$ cat src/rtl/nibble_cascade_comp.sv
// Nibble-serial magnitude comparator stage: folds NIBBLES per-nibble g/l/e results
// (MSB first) into one registered word verdict, returned over a valid/ready handshake.
module nibble_cascade_comp #(
  parameter int NIBBLES = 4
) (
  input  logic clk,
  input  logic rst_n,
  input  logic in_valid,
  output logic in_ready,
  input  logic g_in,
  input  logic l_in,
  input  logic e_in,
  output logic out_valid,
  input  logic out_ready,
  output logic G,
  output logic L,
  output logic E,
  output logic err
);

  localparam int CW = (NIBBLES > 1) ? $clog2(NIBBLES) : 1;
  localparam logic [CW-1:0] LAST = CW'(NIBBLES - 1);

  typedef enum logic {ACC, HOLD} state_t;

  state_t        r_state, w_state_nx;
  logic [CW-1:0] r_cnt, w_cnt_nx;
  logic          r_dec, w_dec_nx;
  logic          r_gacc, w_gacc_nx;
  logic          r_lacc, w_lacc_nx;
  logic          r_eacc, w_eacc_nx;
  logic          r_g, w_g_nx;
  logic          r_l, w_l_nx;
  logic          r_e, w_e_nx;
  logic          r_err, w_err_nx;
  logic          w_onehot;

  assign w_onehot = (g_in & ~l_in & ~e_in) | (~g_in & l_in & ~e_in) | (~g_in & ~l_in & e_in);

  always_ff @(posedge clk) begin
    if (!rst_n) begin
      r_state <= ACC;
      r_cnt   <= '0;
      r_dec   <= 1'b0;
      r_gacc  <= 1'b0;
      r_lacc  <= 1'b0;
      r_eacc  <= 1'b0;
      r_g     <= 1'b0;
      r_l     <= 1'b0;
      r_e     <= 1'b0;
      r_err   <= 1'b0;
    end else begin
      r_state <= w_state_nx;
      r_cnt   <= w_cnt_nx;
      r_dec   <= w_dec_nx;
      r_gacc  <= w_gacc_nx;
      r_lacc  <= w_lacc_nx;
      r_eacc  <= w_eacc_nx;
      r_g     <= w_g_nx;
      r_l     <= w_l_nx;
      r_e     <= w_e_nx;
      r_err   <= w_err_nx;
    end
  end

  // r_eacc accumulates encoding errors across the word; r_err is the presented copy.
  always_comb begin
    w_state_nx = r_state;
    w_cnt_nx   = r_cnt;
    w_dec_nx   = r_dec;
    w_gacc_nx  = r_gacc;
    w_lacc_nx  = r_lacc;
    w_eacc_nx  = r_eacc;
    w_g_nx     = r_g;
    w_l_nx     = r_l;
    w_e_nx     = r_e;
    w_err_nx   = r_err;
    case (r_state)
      ACC: begin
        if (in_valid) begin
          if (!r_dec && g_in) begin
            w_gacc_nx = 1'b1;
            w_lacc_nx = 1'b0;
            w_dec_nx  = 1'b1;
          end else if (!r_dec && l_in) begin
            w_gacc_nx = 1'b0;
            w_lacc_nx = 1'b1;
            w_dec_nx  = 1'b1;
          end
          w_eacc_nx = r_eacc | ~w_onehot;
          if (r_cnt == LAST) begin
            w_state_nx = HOLD;
            w_cnt_nx   = '0;
            w_g_nx     = w_gacc_nx;
            w_l_nx     = w_lacc_nx;
            w_e_nx     = ~w_dec_nx;
            w_err_nx   = w_eacc_nx;
          end else begin
            w_cnt_nx = r_cnt + 1'b1;
          end
        end
      end
      HOLD: begin
        if (out_ready) begin
          w_state_nx = ACC;
          w_dec_nx   = 1'b0;
          w_gacc_nx  = 1'b0;
          w_lacc_nx  = 1'b0;
          w_eacc_nx  = 1'b0;
          w_g_nx     = 1'b0;
          w_l_nx     = 1'b0;
          w_e_nx     = 1'b0;
          w_err_nx   = 1'b0;
        end
      end
      default: w_state_nx = ACC;
    endcase
  end

  assign in_ready  = (r_state == ACC);
  assign out_valid = (r_state == HOLD);
  assign G         = r_g;
  assign L         = r_l;
  assign E         = r_e;
  assign err       = r_err;

endmodule

$ cat config.mk
export PLATFORM = asap7
export DESIGN_NAME = nibble_cascade_comp
export DESIGN_NICKNAME = d
export VERILOG_FILES = /design/src/rtl/nibble_cascade_comp.sv
export SDC_FILE = /design/constraint.sdc
export NUM_CORES = 1
export LEC_CHECK = 0
export BUFFER_PORTS_ARGS = -buffer_cell BUFx2_ASAP7_75t_R
export CAP_MARGIN = 10
export CELL_PAD_IN_SITES_DETAIL_PLACEMENT = 2
export CELL_PAD_IN_SITES_GLOBAL_PLACEMENT = 2
export CORE_ASPECT_RATIO = 0.7
export CORE_MARGIN = 0.75
export CORE_UTILIZATION = 30
export CORNER = WC
export DETAILED_ROUTE_END_ITERATION = 8
export PLACE_DENSITY_LB_ADDON = 0.1
export RECOVER_POWER = 50
export SKIP_LAST_GASP = 1
export SLEW_MARGIN = 25
export SYNTH_ARGS = -nofsm -noshare
export SYNTH_HDL_FRONTEND = slang
export SYNTH_SLANG_ARGS = --single-unit
$ cat constraint.sdc
# times in ps, capacitances in fF
create_clock -name clk -period 280 [get_ports clk]
set_clock_uncertainty 10 [all_clocks]
set_input_delay 14 -clock clk [delete_from_list [all_inputs] [get_ports clk]]
set_output_delay 14 -clock clk [all_outputs]
set_load 10 [all_outputs]
==> out/qor.csv, run 1 <==
metric,value,unit
Critical Path AT,339,ps
RSZ-0062 raised after global routing,true,
worst r2r src,out_valid,
Root Driver,BUFx2,
syn_area_per_cell,0.133,um^2
WL per Instance,1.64,um
Slew @ Worst Pin,84.3,ps
max capacitance violation total,0,
vias per inst,5.49,
Setup CP Type,reg -> reg,
post-synthesis register bit count,11,
Die ar.,44.5,um^2
Synth Warn #,1,
final core occ,0.478,
Peak VDD IR,1040,uV
1st-iter DRT viols,12,
pin count of the biggest net entering global routing,8,
synth top area cells,"DFFHQNx1 (40%), AND3x1 (9.9%), OA21x2 (5.1%)",
Hold Path Origin,l_in,
Clock Latency Late Sink,60,ps
Die Y,5.81,um
Synth top area share,0.403,
Initial Util,0.322,
Post-Syn Area,7.96,um^2
core footprint,24.7,um^2
Mapped Nets,67,
n_diodes,0,
R2R depth,5,
Crit. End Element,flop,
final worst-path cycle share,1.09,
vias,670,
H-tree depth,1,
total track usage,0.0560,
vias in the first global route,627,
dpl ws,-12.6,ps
first-pass GRT wire length,297,um
reg2reg setup slack,-25,ps
synthesis-to-layout area growth,48.5,%
post-synthesis sequential area ratio,0.403,
"count leader, synth",DFFHQNx1,
Slew headroom,0.737,
min Tclk post-route,305,ps
hold path depth,4,
gp weighted congestion,0.490,
Worst R2R End,E,
fin nets,100,
DR DRC count,0,
total CTS buffers,3,
leakage power,174,nW
fin. max-slew vios,0,
final worst slack,-24.7,ps
fmax,3280,MHz
CTS tree,built,
Cells after Synth,60,
WL final,200,um
Die W,7.66,um
number of I/O pins,13,
Cell Rows,15,
Final setup viols,10,
Netlist cell types,25,
asr flop ratio synth,0,
DR pass1 iterations,2,
synth cell count leaders,"DFFHQNx1 (11), AND3x1 (9), INVx1 (8)",
min-delay worst type,in -> reg,
Longest Clk Path Bufs,2,
# port buffers,12,
Crit path required time,315,ps
ys flop type,DFFHQNx1,
hold path endpoint,r_dec,
Worst setup SP type,flop,
gr ovfl total,0,
Worst-path clk slew,33,ps
pwr dens,6840,nW/um^2
Hold Fails Final Rpt,0,
CTS sink cnt,11,
share of cells above drive strength 1,0.533,
Synth area leader,DFFHQNx1,
failing checks,negative setup slack,
Crit. Startpoint,out_valid,
Antenna Nets Post-Route,0,
detailed-placement wirelength estimate,143,um
placed cell count,110,
Final Non-Filler Cells,122,
outcome,"finished, violations left",
"critical path fanouts, max",5,
## worst max path at each step
stage	slack, ps	end
floorplan	-85	E
finish	-25	E
global route	-34	E
global placement	-6	L
detailed placement	-13	r_lacc
CTS	-29	E
## cells in the final DEF, fill, tap and decap left out, types with 3 or more instances in the layout
cell       n
BUFx2     24
DFFHQNx1  10
AND3x1     9
INVx1      8
BUFx6f     5
OA21x2     4
AO21x1     3
BUFx3      3
## registers in the layout (all words and copies together), names as in the netlist
name	cells
E	1
G	1
L	1
err	1
out_valid	1
r_cnt	2
r_dec	1
r_eacc	1
r_gacc	1
r_lacc	1
## critical path, stage by stage (launching register included)
cell	delay, ps
DFFHQNx2	104
BUFx6f	36
NAND2x2	29
OR3x2	41
AND3x1	38
OA21x2	32
## timing repair
action                                  4_1_cts  5_1_grt
gates resized for setup                       8        9
hold buffers                                  3        0
endpoints found under the setup margin        9       11
pin swaps                                     4        4
endpoints found under the hold margin         7        0
setup buffers                                 1        4
## kinds of logic after synthesis
group / Yosys count / synth area share
DFF: 11 / 0.403
AOI/OAI and AO/OA: 13 / 0.174
buffers and inverters: 10 / 0.0604
and+or+nand+nor: 24 / 0.321
xor gates and xnor gates: 2 / 0.0421
## layout make-up
type,instances,area [um^2]
clock buffer,4,0.292
fill,176,12.9
inverter,9,0.452
multi-input combinational,39,4.27
sequential,11,3.22
tap,30,0.875
timing repair buffer,29,2.71
## report_power, final
group	leakage, nW	switching [mW]	internal (mW)
Combinational	141	0.00782	0.00830
Clock	3.77	0.0124	0.0112
Sequential	29.6	0.00191	0.0390
Total	174	0.0222	0.0586
## routing by layer
layer,track usage,routed length (um)
M4,0.0331,14
M5,0.0131,4
M3,0.0933,88
M7,0,0
M2,0.137,92
M6,0,0
## per-stage QoR
stage / setup TNS, ps / cell area (um^2) / hold slack (ps) / total power, mW
5_1_grt: -253 / 11.8 / 6.29 / 0.0841
4_1_cts: -192 / 11.2 / 7.54 / 0.0809
6_report: -161 / 11.8 / 10.0 / 0.0809
3_5_place_dp: -70.8 / 10.4 / 58.4 / 0.0568
2_1_floorplan: -719 / 7.99 / 22.2 / 0.0517
3_3_place_gp: -32.4 / 10.4 / 58.9 / 0.0567
(Power assumes the default switching activity.)
==> run 2, diff against run 1 <==
--- a/config.mk
+++ b/config.mk
@@ -18,3 +18,2 @@
 export RECOVER_POWER = 50
-export SKIP_LAST_GASP = 1
 export SLEW_MARGIN = 25
==> constraint.sdc (replaced) <==
# times in ps, capacitances in fF
create_clock -name clk -period 280 [get_ports clk]
set_clock_uncertainty 10 [all_clocks]
set_input_delay 56 -clock clk [delete_from_list [all_inputs] [get_ports clk]]
set_output_delay 56 -clock clk [all_outputs]
set_load 10 [all_outputs]
==> out/qor.csv, run 2 (synthesis results as in run 1) <==
metric,value,unit,change
multi-input logic area,4.27,um^2,unchanged
RSZ-0062 raised after global routing,true,,unchanged
Crit. End Element,primary output,,was flop
DR pass1 iterations,2,,unchanged
CTS sink cnt,11,,unchanged
final core occ,0.487,,was 0.478
# port buffers,12,,unchanged
Crit path required time,214,ps,was 315 ps
Root Driver,BUFx2,,unchanged
Antenna Nets Post-Route,0,,unchanged
fin. max-slew vios,0,,unchanged
Die ar.,44.5,um^2,unchanged
cell area after layout,12.0,um^2,was 11.8 um^2
dpl ws,-6.28,ps,was -12.6 ps
"commonest non-fill, non-tap cells in the layout","BUFx2 (18), DFFHQNx1 (10), AND3x1 (9), BUFx6f (8), INVx1 (6)",,"was BUFx2 (24), DFFHQNx1 (10), AND3x1 (9), INVx1 (8), BUFx6f (5)"
switching share of power,0.277,,was 0.274
DR DRC count,0,,unchanged
gr ovfl total,0,,unchanged
outcome,"finished, violations left",,unchanged
final worst-path cycle share,1.11,,was 1.09
vias per inst,5.34,,was 5.49
"commonest non-fill, non-tap cell in the layout",BUFx2,,unchanged
Die Y,5.81,um,unchanged
worst r2r src,out_valid,,unchanged
share of cells above drive strength 1,0.549,,was 0.533
fin nets,99,,was 100
Critical Path AT,244,ps,was 339 ps
total CTS buffers,3,,unchanged
Slew @ Worst Pin,83.4,ps,was 84.3 ps
synthesis-to-layout area growth,51.3,%,was 48.5%
H-tree depth,1,,unchanged
vias in the first global route,658,,was 627
number of I/O pins,13,,unchanged
gp weighted congestion,0.502,,was 0.490
Peak VDD IR,1250,uV,was 1040 uV
Worst setup SP type,flop,,unchanged
1st-iter DRT viols,21,,was 12
placed cell count,110,,unchanged
failing checks,negative setup slack,,unchanged
Die W,7.66,um,unchanged
Hold Fails Final Rpt,0,,unchanged
Crit. Startpoint,out_valid,,unchanged
CTS tree,built,,unchanged
fill count,174,,was 176
Internal Power,0.0587,mW,was 0.0586 mW
Slowest cell on crit path,DFFHQNx2,,unchanged
max reg flops,2,,unchanged
"critical path, cell by cell",BUFx6f > INVx6 > BUFx12f,,was BUFx6f > NAND2x2 > OR3x2 > AND3x1 > OA21x2
Final setup viols,12,,was 10
WL per Instance,1.54,um,was 1.64 um
min-delay worst type,in -> reg,,unchanged
Longest Clk Path Bufs,2,,unchanged
first-pass GRT wire length,306,um,was 297 um
vias,646,,was 670
leakage power,188,nW,was 174 nW
max capacitance violation total,0,,unchanged
Comb power frac,0.200,,was 0.201
total track usage,0.0564,,was 0.0560
core footprint,24.7,um^2,unchanged
min Tclk post-route,310,ps,was 305 ps
register with the most flip-flops,r_cnt,,unchanged
Cell Rows,15,,unchanged
pin count of the biggest net entering global routing,14,,was 8
Setup CP Type,reg -> out,,was reg -> reg
detailed-placement wirelength estimate,135,um,was 143 um
fmax,3220,MHz,was 3280 MHz
Initial Util,0.322,,unchanged
Clock Latency Late Sink,61,ps,was 60 ps
Slew headroom,0.739,,was 0.737
Placed Instance Area,10.4,um^2,about the same
final worst slack,-30.2,ps,was -24.7 ps
"critical path fanouts, max",4,,was 5
Worst-path clk slew,36,ps,was 33 ps
Reg power frac,0.501,,was 0.506
WL final,186,um,was 200 um
pwr dens,6760,nW/um^2,was 6840 nW/um^2
Reg area,3.22,um^2,unchanged
Hold Path Origin,out_ready,,was l_in
n_diodes,0,,unchanged
CP max stage delay,102,ps,was 104 ps
Final Power,0.0814,mW,was 0.0809 mW
Switch Pwr,0.0225,mW,was 0.0222 mW
clock share of power,0.300,,was 0.293
Final Non-Filler Cells,121,,was 122
## run 2: metal layers
| layer | wire, um | global-route usage | up-vias |
|---|---|---|---|
| M4 | 12 | 0.0331 | 11 |
| M7 | 0 | 0 | - |
| M2 | 80 | 0.123 | 345 |
| M5 | 7 | 0.0202 | 0 |
| M1 | - | - | 268 |
| M6 | 0 | 0 | 0 |
| M3 | 86 | 0.101 | 22 |
## run 2: final timing paths
path / to / slack, ps / depth (start not counted)
hold / removal: r_eacc / 30 / 3
setup / recovery: out_valid / -30 / 3
setup reg to reg: r_lacc / -27 / 6
hold reg to reg: r_cnt[1] / 103 / 2
## run 2: worst max-delay path, delay by kind of cell, from the launching register on
| kind | cells | cell delay (ps) |
|---|---|---|
| flops | 1 | 102 |
| buf+inv | 3 | 79 |
## run 2: metrics by stage
step	TNS, ps	hold WS (ps)
detailed placement	-29.2	99.1
finish	-275	29.5
CTS	-214	29.7
global placement	-10.1	99.8
global route	-370	31.1
floorplan	-721	64.2
## run 2: what timing repair did
item | CTS | global route
setup buffers | 4 | 3
gates resized for setup | 19 | 11
setup endpoints to repair | 12 | 16
pin swaps | 1 | 2
hold buffers | 0 | 0
## run 2: area by class of cell
class,count,area share
well taps,30,0.0726
multi-input cells,39,0.355
clock buffers,4,0.0242
repair buffers,28,0.240
flip-flops and latches,11,0.268
inverters,9,0.0412
## run 2: power by group through the flow
| stage | sequential, mW | combinational [mW] | clock, mW |
|---|---|---|---|
| floorplan | 0.0427 | 0.00907 | 0 |
| global placement | 0.0422 | 0.0148 | 0 |
| detailed placement | 0.0422 | 0.0147 | 0 |
| CTS | 0.0408 | 0.0158 | 0.0244 |
| global route | 0.0409 | 0.0172 | 0.0256 |
| finish | 0.0408 | 0.0163 | 0.0244 |
==> run 3, diff against run 2 <==
Settings changed: ABC_AREA set to 1.
==> out/qor.csv, run 3 <==
metric,value,unit,change
asr flop ratio synth,0,,unchanged
DR WL M4,8,um,was 12 um
Synth top area share,0.358,,was 0.403
CP max stage delay,108,ps,was 102 ps
XOR/XNOR Fraction of Synth Area,0,,was 0.0421
gr ovfl total,0,,unchanged
Simple-Gate Fraction of Synth Area,0.288,,was 0.321
syn_area_per_cell,0.125,um^2,was 0.133 um^2
adder-cell share of the synthesized area,0,,unchanged
final worst slack,-46.9,ps,was -30.2 ps
Hold Fails Final Rpt,0,,unchanged
final core occ,0.469,,was 0.487
hold path endpoint,out_valid,,was r_eacc
# port buffers,12,,unchanged
synth cell count leaders,"INVx1 (13), AOI21x1 (11), DFFHQNx1 (11)",,"was DFFHQNx1 (11), AND3x1 (9), INVx1 (8)"
Synth area leader,DFFHQNx1,,unchanged
complex-gate fraction of the synthesized area,0.241,,was 0.174
RSZ-0062 raised after global routing,true,,unchanged
R2R depth,7,,was 6
hold path depth,2,,was 3
"commonest non-fill, non-tap cells in the layout","BUFx2 (23), AOI21x1 (11), DFFHQNx1 (10), NAND2x1 (10)",,"was BUFx2 (18), DFFHQNx1 (10), AND3x1 (9), BUFx6f (8), INVx1 (6)"
Netlist cell types,22,,was 25
buffers and inverters on the worst path,3,,unchanged
routed wl M3,88,um,was 86 um
Slowest cell on crit path,DFFHQNx2,,unchanged
Clock Latency Late Sink,62,ps,was 61 ps
total CTS buffers,3,,unchanged
gp weighted congestion,0.482,,was 0.502
share of cells above drive strength 1,0.515,,was 0.549
worst r2r src,out_valid,,unchanged
failing checks,negative setup slack,,unchanged
Die ar.,48.8,um^2,was 44.5 um^2
Worst setup SP type,flop,,unchanged
"count leader, synth",INVx1,,was DFFHQNx1
Crit. End Element,flop,,was primary output
min Tclk post-route,327,ps,was 310 ps
core footprint,28.0,um^2,was 24.7 um^2
"critical path, cell by cell",BUFx6f > BUFx6f > NOR2x2 > INVx2 > AND2x4 > AO21x1 > AOI21x1,,was BUFx6f > INVx6 > BUFx12f
synthesis-to-layout area growth,46.5,%,was 51.3%
CTS tree,built,,unchanged
CTS sink cnt,11,,unchanged
DR DRC count,0,,unchanged
Cells after Synth,72,,was 60
pin count of the biggest net entering global routing,9,,was 14
pwr dens,7000,nW/um^2,was 6760 nW/um^2
Cell Rows,16,,was 15
DR pass1 iterations,2,,unchanged
Setup TNS,-423,ps,was -275 ps
max capacitance violation total,0,,unchanged
WL per Instance,1.35,um,was 1.54 um
reg2reg setup slack,-47,ps,was -27 ps
Initial Util,0.320,,was 0.322
fin. max-slew vios,0,,unchanged
min-delay worst type,in -> reg,,unchanged
most frequent CP cell,BUFx6f,,
detailed-placement wirelength estimate,141,um,was 135 um
Slew headroom,0.720,,was 0.739
Peak VDD IR,1250,uV,about the same
ys flop type,DFFHQNx1,,unchanged
final worst-path cycle share,1.17,,was 1.11
H-tree depth,1,,unchanged
cell area after layout,13.1,um^2,was 12.0 um^2
Worst-path clk slew,39,ps,was 36 ps
Antenna Nets Post-Route,0,,unchanged
Worst R2R End,r_eacc,,was r_lacc
Synth Warn #,1,,unchanged
largest family of logic cells by synthesized area,simple AND/OR/NAND/NOR gates,,unchanged
first-pass GRT wire length,307,um,was 306 um
register with the most flip-flops,r_cnt,,unchanged
outcome,"finished, violations left",,unchanged
fin nets,111,,was 99
"commonest non-fill, non-tap cell in the layout",BUFx2,,unchanged
Post-Syn Area,8.97,um^2,was 7.96 um^2
n_diodes,0,,unchanged
"critical path fanouts, max",4,,unchanged
Hold Path Origin,rst_n,,was out_ready
total track usage,0.0525,,was 0.0564
Root Driver,BUFx2,,unchanged
leakage power,199,nW,was 188 nW
max reg flops,2,,unchanged
Setup CP Type,reg -> reg,,was reg -> out
post-synthesis sequential area ratio,0.358,,was 0.403
Crit path required time,310,ps,was 214 ps
Critical Path AT,357,ps,was 244 ps
Mapped Nets,79,,was 67
WL M2,78,um,was 80 um
fmax,3060,MHz,was 3220 MHz
Slew @ Worst Pin,89.6,ps,was 83.4 ps
Longest Clk Path Bufs,2,,unchanged
vias per inst,4.99,,was 5.34
number of I/O pins,13,,unchanged
vias,674,,was 646
post-synthesis register bit count,11,,unchanged
Placed Instance Area,11.1,um^2,was 10.4 um^2
vias in the first global route,736,,was 658
synth top area cells,"DFFHQNx1 (36%), AOI21x1 (14%), NAND2x1 (9.8%)",,"was DFFHQNx1 (40%), AND3x1 (9.9%), OA21x2 (5.1%)"
Die Y,6.07,um,was 5.81 um
Top delay family on crit path,flip-flops,,unchanged
WL final,182,um,was 186 um
Die W,8.03,um,was 7.66 um
1st-iter DRT viols,3,,was 21
Final setup viols,13,,was 12
[run 3: cell types whose count changed in the layout (fill, tap and decap cells not counted), sizes merged, moves of 2 or more]
| cell | change |
|---|---|
| AND4 | -2 |
| AOI21 | +10 |
| INV | +6 |
| NAND2 | +8 |
| AO21 | -2 |
| NOR2 | +3 |
| AND3 | -8 |
[run 3: worst register-to-register path, stage delays in order (launching register included)]
cell and delay [ps]:
DFFHQNx2 108, BUFx6f 38, BUFx6f 27, NOR2x2 20, INVx2 15, AND2x4 33
AO21x1 37, AOI21x1 19
[run 3: report_power, final]
part           switching [mW]  total (mW)  internal (mW)  leakage, nW
logic                 0.00943      0.0175        0.00792          162
registers             0.00176      0.0406         0.0388         30.0
clock network          0.0137      0.0339         0.0202         7.07
[run 3: timing repair]
item / in CTS / in global routing
pin swaps: 4 / 6
resized for setup: 26 / 6
setup endpoints to repair: 16 / 17
setup buffers: 6 / 3
hold buffers: 0 / 0
[run 3: kinds of logic (layout without fill, tap and decap cells)]
family / after synthesis / after routing
AO/OA/AOI/OAI: 19 / 19
buffers and inverters: 17 / 48
AND/OR/NAND/NOR: 25 / 25
flip-flops: 11 / 11
[run 3: how the worst max path moves through the flow]
stage	startpoint	cells past startpoint	slack (ps)	endpoint
global placement	out_valid	4	-31	L
detailed placement	out_valid	4	-34	L
CTS	out_valid	6	-47	err
global route	out_valid	6	-59	err
finish	out_valid	7	-47	r_eacc
floorplan	out_valid	5	-81	L
[run 3: through the flow]
stage / setup WS, ps / hold slack (ps) / std cells / total power, mW
after global placement: -30.6 / 88.2 / 122 / 0.0575
after floorplan: -80.9 / 49.9 / 72 / 0.0537
after global routing: -58.9 / 8.43 / 135 / 0.0953
after detailed placement: -34.5 / 88.5 / 122 / 0.0577
after CTS: -47.1 / 10.8 / 132 / 0.0919
final: -46.9 / 12.0 / 135 / 0.0920
[run 3: final cells by class]
class                           instances  area [um^2]
Fill cell                             191         14.9
Multi-Input combinational cell         44         4.74
Sequential cell                        11         3.22
Timing Repair Buffer                   29         3.00
Tap cell                               32        0.933
Inverter                               15        0.816
Clock buffer                            4        0.423
[run 3: metal layers]
layer  share of wire  GRT usage  vias to the layer above
M1                 -          -                      286
M2              0.43      0.108                      357
M3              0.48      0.104                       18
M4             0.044     0.0273                       13
M5             0.033     0.0182                        0
M6                 0          0                        0
M7                 0          0                        -
